`config.mk`:
```
export PLATFORM = ihp-sg13g2
export DESIGN_NAME = slc3_mem_subsystem
export DESIGN_NICKNAME = d
export VERILOG_FILES = /design/src/rtl/slc3_mem_pkg.sv /design/src/rtl/slc3_mem_subsystem_sync2.sv /design/src/rtl/slc3_mem_subsystem.sv
export SDC_FILE = /design/constraint.sdc
export NUM_CORES = 1
export LEC_CHECK = 0
export ABC_CLOCK_PERIOD_IN_PS = 1300
export BUFFER_PORTS_ARGS = -buffer_cell sg13g2_buf_2
export CAP_MARGIN = 20
export CORE_UTILIZATION = 50
export CTS_BUF_LIST = sg13g2_buf_4 sg13g2_buf_8
export CTS_CLUSTER_SIZE = 5
export DETAILED_ROUTE_END_ITERATION = 10
export GPL_ROUTABILITY_DRIVEN = 0
export GPL_TIMING_DRIVEN = 0
export PLACE_DENSITY = 0.89
export SLEW_MARGIN = 10
export SYNTH_ARGS = -nofsm -noshare
export SYNTH_HDL_FRONTEND = slang
export SYNTH_SLANG_ARGS = --single-unit
export TNS_END_PERCENT = 50
```
`constraint.sdc`:
```
create_clock -name clk -period 1.3 [get_ports clk]
set_clock_uncertainty 0.1 [all_clocks]
set_input_delay 0.065 -clock clk [delete_from_list [all_inputs] [get_ports clk]]
set_output_delay 0.065 -clock clk [all_outputs]
set_load 0.03 [all_outputs]
```
`src/rtl/slc3_mem_pkg.sv`:
```
// Shared types and constants for the SLC-3 memory/I-O stage.
package slc3_mem_pkg;

  localparam int unsigned WORD_W = 16;
  localparam logic [WORD_W-1:0] IO_ADDR_DEFAULT = 16'hFFFF;

  typedef enum logic [1:0] {
    S_INIT,
    S_DRAIN,
    S_RUN
  } mem_state_t;

endpackage

```
`src/rtl/slc3_mem_subsystem_sync2.sv`:
```
// Two-flop synchronizer for asynchronous board inputs, synchronously cleared.
module sync2 #(
  parameter int unsigned WIDTH = 1
) (
  input  logic             clk,
  input  logic             reset,
  input  logic [WIDTH-1:0] d,
  output logic [WIDTH-1:0] q
);

  logic [WIDTH-1:0] meta_q;
  logic [WIDTH-1:0] sync_q;

  always_ff @(posedge clk) begin
    if (reset) begin
      meta_q <= '0;
      sync_q <= '0;
    end else begin
      meta_q <= d;
      sync_q <= meta_q;
    end
  end

  assign q = sync_q;

endmodule

```
`src/rtl/slc3_mem_subsystem.sv`:
```
// Copies the ROM program image into BRAM after reset, then serves core accesses
// with 1-cycle read latency and one memory-mapped I/O word (switches / hex display).
module slc3_mem_subsystem
  import slc3_mem_pkg::*;
#(
  parameter int unsigned       INIT_WORDS = 256,
  parameter logic [WORD_W-1:0] IO_ADDR    = IO_ADDR_DEFAULT,
  parameter int unsigned       BRAM_AW    = 16
) (
  input  logic                clk,
  input  logic                reset,
  input  logic [WORD_W-1:0]   mem_addr,
  input  logic [WORD_W-1:0]   mem_wdata,
  input  logic                mem_mem_ena,
  input  logic                mem_wr_ena,
  output logic [WORD_W-1:0]   mem_rdata,
  input  logic [WORD_W-1:0]   sw_i,
  output logic [WORD_W-1:0]   hex_o,
  output logic                cpu_hold,
  output logic                init_done,
  output logic [BRAM_AW-1:0]  rom_addr,
  input  logic [WORD_W-1:0]   rom_data,
  output logic                bram_en,
  output logic                bram_we,
  output logic [BRAM_AW-1:0]  bram_addr,
  output logic [WORD_W-1:0]   bram_wdata,
  input  logic [WORD_W-1:0]   bram_rdata
);

  localparam logic [15:0] LAST_CNT = 16'(INIT_WORDS - 1);

  mem_state_t         state_q, state_d;
  logic [15:0]        cnt_q, cnt_d;
  logic [BRAM_AW-1:0] cnt_prev_q;
  logic               pend_q;
  logic               cpu_hold_q;
  logic               init_done_q;
  logic               rd_pend_q;
  logic               io_sel_q;
  logic [WORD_W-1:0]  rdata_hold_q;
  logic [WORD_W-1:0]  hex_q;
  logic [WORD_W-1:0]  sw_sync;

  logic is_io;
  logic run;
  logic core_rd;
  logic core_io_wr;

  sync2 #(
    .WIDTH (WORD_W)
  ) u_sw_sync (
    .clk   (clk),
    .reset (reset),
    .d     (sw_i),
    .q     (sw_sync)
  );

  assign is_io      = (mem_addr == IO_ADDR);
  assign run        = (state_q == S_RUN);
  assign core_rd    = run && mem_mem_ena && !mem_wr_ena;
  assign core_io_wr = run && mem_mem_ena && mem_wr_ena && is_io;

  always_comb begin
    state_d = state_q;
    cnt_d   = cnt_q;
    unique case (state_q)
      S_INIT: begin
        cnt_d = 16'(cnt_q + 16'd1);
        if (cnt_q == LAST_CNT) state_d = S_DRAIN;
      end
      S_DRAIN: state_d = S_RUN;
      S_RUN:   state_d = S_RUN;
      default: state_d = S_INIT;
    endcase
  end

  // During init the BRAM port carries the copy; in RUN it follows the core.
  always_comb begin
    bram_en    = 1'b0;
    bram_we    = 1'b0;
    bram_addr  = mem_addr[BRAM_AW-1:0];
    bram_wdata = mem_wdata;
    if (!run) begin
      if (pend_q) begin
        bram_en    = 1'b1;
        bram_we    = 1'b1;
        bram_addr  = cnt_prev_q;
        bram_wdata = rom_data;
      end
    end else if (mem_mem_ena && !is_io) begin
      bram_en = 1'b1;
      bram_we = mem_wr_ena;
    end
  end

  always_comb begin
    mem_rdata = rdata_hold_q;
    if (rd_pend_q) mem_rdata = io_sel_q ? sw_sync : bram_rdata;
  end

  always_ff @(posedge clk) begin
    if (reset) begin
      state_q      <= S_INIT;
      cnt_q        <= '0;
      cnt_prev_q   <= '0;
      pend_q       <= 1'b0;
      cpu_hold_q   <= 1'b1;
      init_done_q  <= 1'b0;
      rd_pend_q    <= 1'b0;
      io_sel_q     <= 1'b0;
      rdata_hold_q <= '0;
      hex_q        <= '0;
    end else begin
      state_q      <= state_d;
      cnt_q        <= cnt_d;
      cnt_prev_q   <= cnt_q[BRAM_AW-1:0];
      pend_q       <= (state_q == S_INIT);
      cpu_hold_q   <= (state_d != S_RUN);
      init_done_q  <= (state_d == S_RUN);
      rd_pend_q    <= core_rd;
      io_sel_q     <= is_io;
      rdata_hold_q <= mem_rdata;
      if (core_io_wr) hex_q <= mem_wdata;
    end
  end

  assign rom_addr  = cnt_q[BRAM_AW-1:0];
  assign cpu_hold  = cpu_hold_q;
  assign init_done = init_done_q;
  assign hex_o     = hex_q;

endmodule

```
==> impl_metrics.ini, run 1 <==
[floorplan]
initial_core_util_pct = 50.7
coreArea_sq_um = 16700
die_h_um = 165
nWellTaps = 0
ios = 168
die-area_sq_um = 27200
die_x_um = 165
num_rows = 34

[power_and_ir_drop]
leakagePower_uw = 0.367
peakVddDrop_v = 0.00627
power.density_nw_per_um2 = 525
power_uw = 6700

[clock_tree]
clk_latency_ps = 340
cts_made_buffers = 17
cts_tree = built
clkSinkCount = 102
h-tree-depth = 4
root_buffer = buf_4
clockBufferDepth = 2
cts.clk_slew.worst_paths_ps = 40

[sta]
timing.fmax_mhz = 695
maxSlewViolCount = 0
tightest_slew_ps = 242
min_period_over_period_pct = 111
setup_ws_ps = -139
rsz0062_at_grt = yes
setup_violations = 49
max-slew-margin-rel_pct = 90.3
drv_fanout = 1
period_minus_slack_ps = 1440
hold_viol_final = 0

[place]
dp_cells = 672
io_buffers = 166
dp_hpwl_mm = 15.1

[yosys]
yosysWarnings = 1
ys.flop_type = dfrbpq_1
ys_ff_latch = 102
syn-cell-area_sq_um = 8440
postSynthAreaPerCell_sq_um = 21.8
synthCells = 387
synth_cell_type_count = 29
synth_seq_area_share_pct = 59.2

[layout]
area_growth_pct = 51.3
nets = 821
multi_input_area_sq_um = 3220
fillers = 634
drive_gt1_share_pct = 29.9
diodes = 0
seqCellArea_sq_um = 5000
stdcell_count = 745

[route]
metal2Wirelength_mm = 13.3
routed_wl_mm = 21.7
wl_metal4_mm = 1.30
wl_metal3_mm = 7.15
vias_per_cell = 5.28
dr_total_vias = 3933
ant_nets = 0
route.detailed.drc = 0
wl_per_cell_um = 29.2
firstDrtPassIters = 4
drt-initial-drc-count = 272

[worst_setup_path]
worst-path-max-fanout = 8
end_kind = primary output
critPathLaunchType = flop
required_ps = 1130
arrival_ps = 1270
critical_path_class = reg -> out

[job]
maxCapViolCount = 0

[grt]
grt_overflow = 0
grt_start_max_net_pins = 17
antenna_found_initial = 0
grt_use_total_pct = 10.4
first_global_vias = 3970
grt_pass1_wl_mm = 30.5

[run_status]
violations = max-fanout violations, negative setup slack
outcome = finished with violations

[hold_path]
holdCritPathClass = in -> reg
[path summary, 6_finish.rpt]
| kind | cells after the start | slack, ps | start | to |
|---|---|---|---|---|
| worst min register to register | 1 | 160 | u_sw_sync.meta_q[10]$_SDFF_PP0_ | u_sw_sync.q[10]$_SDFF_PP0_ |
| worst max register to register | 7 | -40 | state_q[1]$_SDFF_PP0_ | hex_o[13]$_SDFFE_PP0P_ |
| worst min-delay path | 4 | 20 | bram_rdata[9] | rdata_hold_q[9]$_SDFF_PP0_ |
| worst max-delay path | 6 | -140 | state_q[1]$_SDFF_PP0_ | bram_wdata[7] |
[critical path, cell delays in order, from the launching register on]
cell and delay [ps]:
dfrbpq_2 190, nor2b_2 120, nand2b_2 150, buf_8 110, buf_16 70, mux2_1 190, buf_8 100
[state kept, by name, indices dropped and copies added (netlist names)]
register,flops
rd_pend_q,1
io_sel_q,1
cpu_hold,1
rdata_hold_q,16
rom_addr,16
u_sw_sync.meta_q,16
hex_o,16
state_q,2
u_sw_sync.q,16
pend_q,1
cnt_prev_q,16
[synth_stat cells, types with 2 or more instances]
library cell,instances,area share (%)
dfrbpq_1,102,59
nor2b_1,96,10
mux2_1,78,17
nor2_1,22,1.9
buf_1,16,1.4
nand4_1,11,1.4
mux2_2,7,1.7
nand3_1,7,0.75
buf_2,6,0.64
xnor2_1,6,1.0
nand2_1,5,0.43
nor3_1,4,0.43
xor2_1,4,0.69
inv_1,3,0.19
o21ai_1,3,0.32
a21oi_1,2,0.21
nand2b_1,2,0.21
nor4_1,2,0.26
[final cells by class]
class	instances	area share, %
Buffer	22	2.57
Clock buffer	17	3.07
Clock inverter	10	0.426
Inverter	3	0.128
Multi-Input combinational cell	257	25.2
Sequential cell	102	39.2
Tie cell	102	5.80
Timing Repair Buffer	232	23.7
[logic make-up after synthesis]
family | share of synthesized area [%]
buf+inv | 3.03
flops | 59.2
xor+xnor | 1.72
mux | 18.4
compound gates | 0.688
other cells | 0.0860
simple gates | 16.9
[power by group]
part	switching, uW	internal [uW]	total (uW)
logic	295	363	658
clock network	783	952	1740
registers	16.0	4290	4310
[layer usage]
layer | vias to the layer above | share of wire (%) | GRT usage, %
Metal1 | 1988 | - | -
Metal2 | 1790 | 61 | 30.8
Metal3 | 155 | 33 | 12.5
Metal4 | 0 | 6.0 | 0.338
Metal5 | - | 0 | 0
[layout by cell type, fill, tap and decap left out, types with 13 or more instances in the layout]
master	count
dlygate4sd3_1	37
nor2_1	22
inv_1	13
nor2b_1	95
buf_8	50
buf_4	23
dfrbpq_1	99
tiehi	102
buf_2	126
buf_1	29
mux2_1	76
[metrics by stage]
stage	setup TNS [ps]	hold WS [ps]	instance area, sq um	util (%)	setup WS (ps)
floorplan	0	23.7	9180	-	18.0
detailed placement	-11840	109	10800	64.9	-368
CTS	-3960	8.40	12600	75.6	-144
global route	-7840	2.73	12800	76.7	-196
global placement	-4400	107	10700	64.1	-124
finish	-4050	21.7	12800	76.7	-139
[what timing repair did]
item,CTS,global route
endpoints found under the setup margin,60,62
cloned,0,0
pin swaps,0,2
endpoints found under the hold margin,39,0
hold buffers,37,0
resized for setup,94,21
setup buffers,11,0
(Power assumes the default switching activity.)
==> run 2: changes to the inputs <==
--- a/config.mk
+++ b/config.mk
@@ -5,7 +5,7 @@
 export SDC_FILE = /design/constraint.sdc
 export NUM_CORES = 1
 export LEC_CHECK = 0
-export ABC_CLOCK_PERIOD_IN_PS = 1300
+export ABC_CLOCK_PERIOD_IN_PS = 1700
 export BUFFER_PORTS_ARGS = -buffer_cell sg13g2_buf_2
 export CAP_MARGIN = 20
 export CORE_UTILIZATION = 50
@@ -15,6 +15,7 @@
 export GPL_ROUTABILITY_DRIVEN = 0
 export GPL_TIMING_DRIVEN = 0
 export PLACE_DENSITY = 0.89
+export SETUP_SLACK_MARGIN = 0.15
 export SLEW_MARGIN = 10
 export SYNTH_ARGS = -nofsm -noshare
 export SYNTH_HDL_FRONTEND = slang
==> constraint.sdc (replaced) <==
create_clock -name clk -period 1.7 [get_ports clk]
set_clock_uncertainty 0.1 [all_clocks]
set_input_delay 0.085 -clock clk [delete_from_list [all_inputs] [get_ports clk]]
set_output_delay 0.085 -clock clk [all_outputs]
set_load 0.03 [all_outputs]
==> run 2 against run 1 <==
Compared with the run above: the run ends with max-fanout violations unresolved; largest cell class unchanged; critical path depth is 1 higher; hold slack better by 17 ps; worst setup slack better by 360 ps.
==> impl_metrics.ini, run 2 (synthesized netlist as in run 1, its figures left out) <==
[run_status]
outcome = finished with violations
violations = max-fanout violations

[worst_setup_path]
required_ps = 1510
arrival_ps = 1290
worst-r2r-cell-count = 7
cp_slowest_stage_delay_ps = 190
critPathLaunchType = flop
critical_path.cell_chain = nor2b_2, nand2b_1, buf_8, buf_4, buf_8, mux2_1, buf_4
worst-path-max-fanout = 8
critical_path_class = reg -> out
cp_num_buf_inv = 4
slowest_stage = dfrbpq_2
end_kind = primary output
crit_family = buffers and inverters
crit_cells = 7

[floorplan]
die_h_um = 165
num_rows = 34
die-area_sq_um = 27200
coreArea_sq_um = 16700
nWellTaps = 0
initial_core_util_pct = 50.7
ios = 168
die_x_um = 165

[layout]
area_growth_pct = 42.7
diodes = 0
layout_commonest_cell = buf_2
finalCoreUtilization_pct = 72.4
drive_gt1_share_pct = 28.6
nets = 813
fillers = 726
mostFrequentLayoutCells = buf_2 (160), tiehi (102), dfrbpq_1 (101), nor2b_1 (95), mux2_1 (78)

[route]
firstDrtPassIters = 4
routed_wl_mm = 19.5
route.detailed.drc = 0
dr_total_vias = 3780
vias_per_cell = 5.13
drt-initial-drc-count = 222
ant_nets = 0
wl_per_cell_um = 26.5

[power_and_ir_drop]
power.density_nw_per_um2 = 419
p_comb_share_pct = 8.4
peakVddDrop_v = 0.00476
p_switching_uw = 813
swShare_pct = 16.1
p_int_uw = 4230
pwr-share-clk_pct = 26.3
leakagePower_uw = 0.380
seq_power_share_pct = 65.3

[job]
maxCapViolCount = 0

[clock_tree]
h-tree-depth = 4
root_buffer = buf_4
cts.clk_slew.worst_paths_ps = 40
cts_made_buffers = 17
clockBufferDepth = 2
clk_latency_ps = 330
clkSinkCount = 102
cts_tree = built

[grt]
first_global_vias = 3868
antenna_found_initial = 0
grt_use_total_pct = 9.67
grt_overflow = 0
grt_pass1_wl_mm = 28.7
grt_start_max_net_pins = 17

[sta]
setup_tns_ps = 0
tightest_slew_ps = 324
period_minus_slack_ps = 1480
max-slew-margin-rel_pct = 87.1
drv_fanout = 1
hold_viol_final = 0
rsz0062_at_grt = no
hold-worst-slack_ps = 38.9
maxSlewViolCount = 0
min_period_over_period_pct = 86.8
timing.fmax_mhz = 677
setup_violations = 0

[place]
io_buffers = 166
dp_hpwl_mm = 15.1

[hold_path]
holdPathStages = 4
holdCritPathClass = in -> reg
## run 2: cell count changes in the layout (fill, tap and decap cells not counted), moves of 2 or more
cell      delta
nor4_1       +2
mux2_1       +2
nor4_2       -2
dfrbpq_2     -2
dfrbpq_1     +2
buf_2       +34
buf_8       -27
buf_16       -5
mux2_2       -2
buf_4        -7
buf_1        -2
## run 2: what timing repair did
action                                 in CTS  in global routing
hold buffers                               36                  0
resized for setup                          20                 18
endpoints found under the hold margin      36                  0
pin swaps                                   0                  0
setup buffers                               1                  1
setup endpoints to repair                  42                 33
## run 2: worst register-to-register path, delay by kind of cell, from the launching register on
kind,cells,stage delay (ps)
buf+inv,4,490
flops,1,190
mux,1,230
simple gates,2,290
## run 2: per-layer routing
layer	part of all wire [%]	wire [um]	up-vias	track usage (%)
Metal3	35	6750	108	12.1
Metal5	0	0	-	0
Metal4	4.3	832	0	0.355
Metal1	-	-	1967	-
Metal2	61	12000	1705	28.1
## run 2: path summary, 6_finish.rpt
kind / to / start / slack, ps
max reg2reg: hex_o[8]$_SDFFE_PP0P_ / state_q[1]$_SDFF_PP0_ / 260
min reg2reg: u_sw_sync.q[10]$_SDFF_PP0_ / u_sw_sync.meta_q[10]$_SDFF_PP0_ / 160
min: rdata_hold_q[4]$_SDFF_PP0_ / bram_rdata[4] / 40
max: bram_addr[5] / state_q[1]$_SDFF_PP0_ / 220
## run 2: stage by stage
step	cells	power, uW	area, sq um	setup WS (ps)
3_3_place_gp	654	3660	10700	256
6_report	737	5040	12100	224
3_5_place_dp	672	3680	10800	12.3
2_1_floorplan	488	3520	9180	398
5_1_grt	737	5190	12100	138
4_1_cts	736	5040	11900	137
## run 2: cell type report
| type | instances | area, sq um | share of cell area [%] |
|---|---|---|---|
| plain buffers | 24 | 292 | 2.42 |
| clock buffers | 17 | 392 | 3.25 |
| clock inverters | 10 | 54.4 | 0.452 |
| inverters | 3 | 16.3 | 0.136 |
| multi-input cells | 257 | 3190 | 26.4 |
| flip-flops and latches | 102 | 5000 | 41.5 |
| tie cells | 102 | 740 | 6.14 |
| repair buffers | 222 | 2370 | 19.7 |
## run 2: power groups by stage
stage               sequential (uW)  clock, uW  combinational [uW]
floorplan                      3330          0                 192
global placement               3330          0                 326
detailed placement             3330          0                 345
CTS                            3290       1340                 403
global route                   3290       1440                 454
finish                         3300       1320                 424
==> run 3: changes to the inputs <==
--- a/config.mk
+++ b/config.mk
@@ -9,7 +9,7 @@
 export BUFFER_PORTS_ARGS = -buffer_cell sg13g2_buf_2
 export CAP_MARGIN = 20
 export CORE_UTILIZATION = 50
-export CTS_BUF_LIST = sg13g2_buf_4 sg13g2_buf_8
+export CTS_BUF_LIST = sg13g2_buf_4
 export CTS_CLUSTER_SIZE = 5
 export DETAILED_ROUTE_END_ITERATION = 10
 export GPL_ROUTABILITY_DRIVEN = 0
==> run 3 against run 2 <==
Compared with the run above: the flow still finishes with violations (max-fanout violations); critical endpoint is now mem_rdata[7]; first-iteration DRC count is 13% higher; hold slack better by 35 ps; non-clock buffer count stayed put; worst setup slack better by 22 ps; combinational power is 1% lower; count of clock-buffer cells in the layout stayed put; sequential share of layout area is 0.63 points higher; total power is 8.5% lower.
==> impl_metrics.ini, run 3 (synthesized netlist as in run 1, its figures left out) <==
[clock_tree]
clk_latency_ps = 300
cts.clk_slew.worst_paths_ps = 50
clockBufferDepth = 2
clkSinkCount = 102
root_buffer = buf_4
cts_tree = built
cts_made_buffers = 17
h-tree-depth = 4

[sta]
setup_violations = 0
tightest_slew_ps = 321
setup_tns_ps = 0
drv_fanout = 1
max-slew-margin-rel_pct = 87.2
min_period_over_period_pct = 85.6
period_minus_slack_ps = 1450
maxSlewViolCount = 0
hold_viol_final = 0
hold-worst-slack_ps = 74.0
timing.fmax_mhz = 688
rsz0062_at_grt = no

[worst_setup_path]
cp_num_buf_inv = 4
arrival_ps = 1270
worst-path-max-fanout = 8
end_kind = primary output
critical_path.cell_chain = buf_2, buf_1, buf_4, mux2_1, buf_2
critical_path_class = reg -> out
cp_common_cell = buf_2
critPathLaunchType = flop
required_ps = 1510
crit_family = buffers and inverters
cp_slowest_stage_delay_ps = 200
slowest_stage = mux2_1

[layout]
diodes = 0
stdcell_count = 737
area_growth_pct = 40.6
finalCoreUtilization_pct = 71.3
layout_commonest_cell = buf_2
mostFrequentLayoutCells = buf_2 (167), tiehi (102), dfrbpq_1 (101), nor2b_1 (95), mux2_1 (78)
nets = 813
drive_gt1_share_pct = 28.5

[route]
firstDrtPassIters = 4
metal2Wirelength_mm = 12.1
wl_per_cell_um = 26.5
wl_metal3_mm = 6.74
wl_metal4_um = 725
routed_wl_mm = 19.6
route.detailed.drc = 0
drt-initial-drc-count = 251
dr_total_vias = 3735
vias_per_cell = 5.07
ant_nets = 0

[place]
dp_cells = 672
io_buffers = 166
dp_hpwl_mm = 15.1

[grt]
antenna_found_initial = 0
grt_overflow = 0
grt_pass1_wl_mm = 28.6
grt_start_max_net_pins = 17
first_global_vias = 3854
grt_use_total_pct = 9.66

[floorplan]
ios = 168
die-area_sq_um = 27200
initial_core_util_pct = 50.7
die_h_um = 165
die_x_um = 165
nWellTaps = 0
num_rows = 34
coreArea_sq_um = 16700

[run_status]
outcome = finished with violations
violations = max-fanout violations

[power_and_ir_drop]
power.density_nw_per_um2 = 389
peakVddDrop_v = 0.00571
leakagePower_uw = 0.383

[hold_path]
holdCritPathClass = in -> reg

[job]
maxCapViolCount = 0
run 3: worst paths after layout:
| check | startpoint | to | slack, ps | cells past startpoint |
|---|---|---|---|---|
| max | rd_pend_q$_SDFF_PP0_ | mem_rdata[7] | 250 | 5 |
| min | bram_rdata[4] | rdata_hold_q[4]$_SDFF_PP0_ | 70 | 4 |
| max reg2reg | state_q[1]$_SDFF_PP0_ | hex_o[8]$_SDFFE_PP0P_ | 270 | 7 |
| min reg2reg | u_sw_sync.meta_q[14]$_SDFF_PP0_ | u_sw_sync.q[14]$_SDFF_PP0_ | 160 | 1 |
run 3: area by class of cell:
type | instances | area (sq um)
buffer | 24 | 305
clock buffer | 17 | 247
clock inverter | 10 | 54.4
fill | 745 | 4790
inverter | 3 | 16.3
multi-input combinational | 257 | 3190
sequential | 102 | 5000
tie | 102 | 740
timing repair buffer | 222 | 2320
run 3: timing repair:
item / CTS / global route
endpoints found under the hold margin: 36 / 0
gates resized for setup: 18 / 11
setup buffers: 1 / 1
hold buffers: 36 / 0
endpoints found under the setup margin: 42 / 32
run 3: report_power, final:
group | switching, uW | internal, uW
registers | 11.7 | 3270
clock network | 528 | 384
logic | 202 | 216
total | 741 | 3870
run 3: routing by layer:
metal | vias to the layer above | track usage (%) | share of wire, %
Metal1 | 1971 | - | -
Metal2 | 1663 | 28.0 | 62
Metal3 | 99 | 12.2 | 34
Metal4 | 2 | 0.389 | 3.7
Metal5 | - | 0 | 0.036
run 3: worst min-delay path: cells and delay by family:
| family | cells | cell delay [ps] |
|---|---|---|
| buffers and inverters | 1 | 60 |
| multiplexers | 2 | 230 |
| AND/OR/NAND/NOR | 1 | 70 |
run 3: stage by stage:
stage	total power [uW]	setup slack, ps	area [sq um]
2_1_floorplan	3520	398	9180
3_3_place_gp	3660	256	10700
3_5_place_dp	3680	12.3	10800
4_1_cts	4610	154	11800
5_1_grt	4760	158	11900
6_report	4610	245	11900
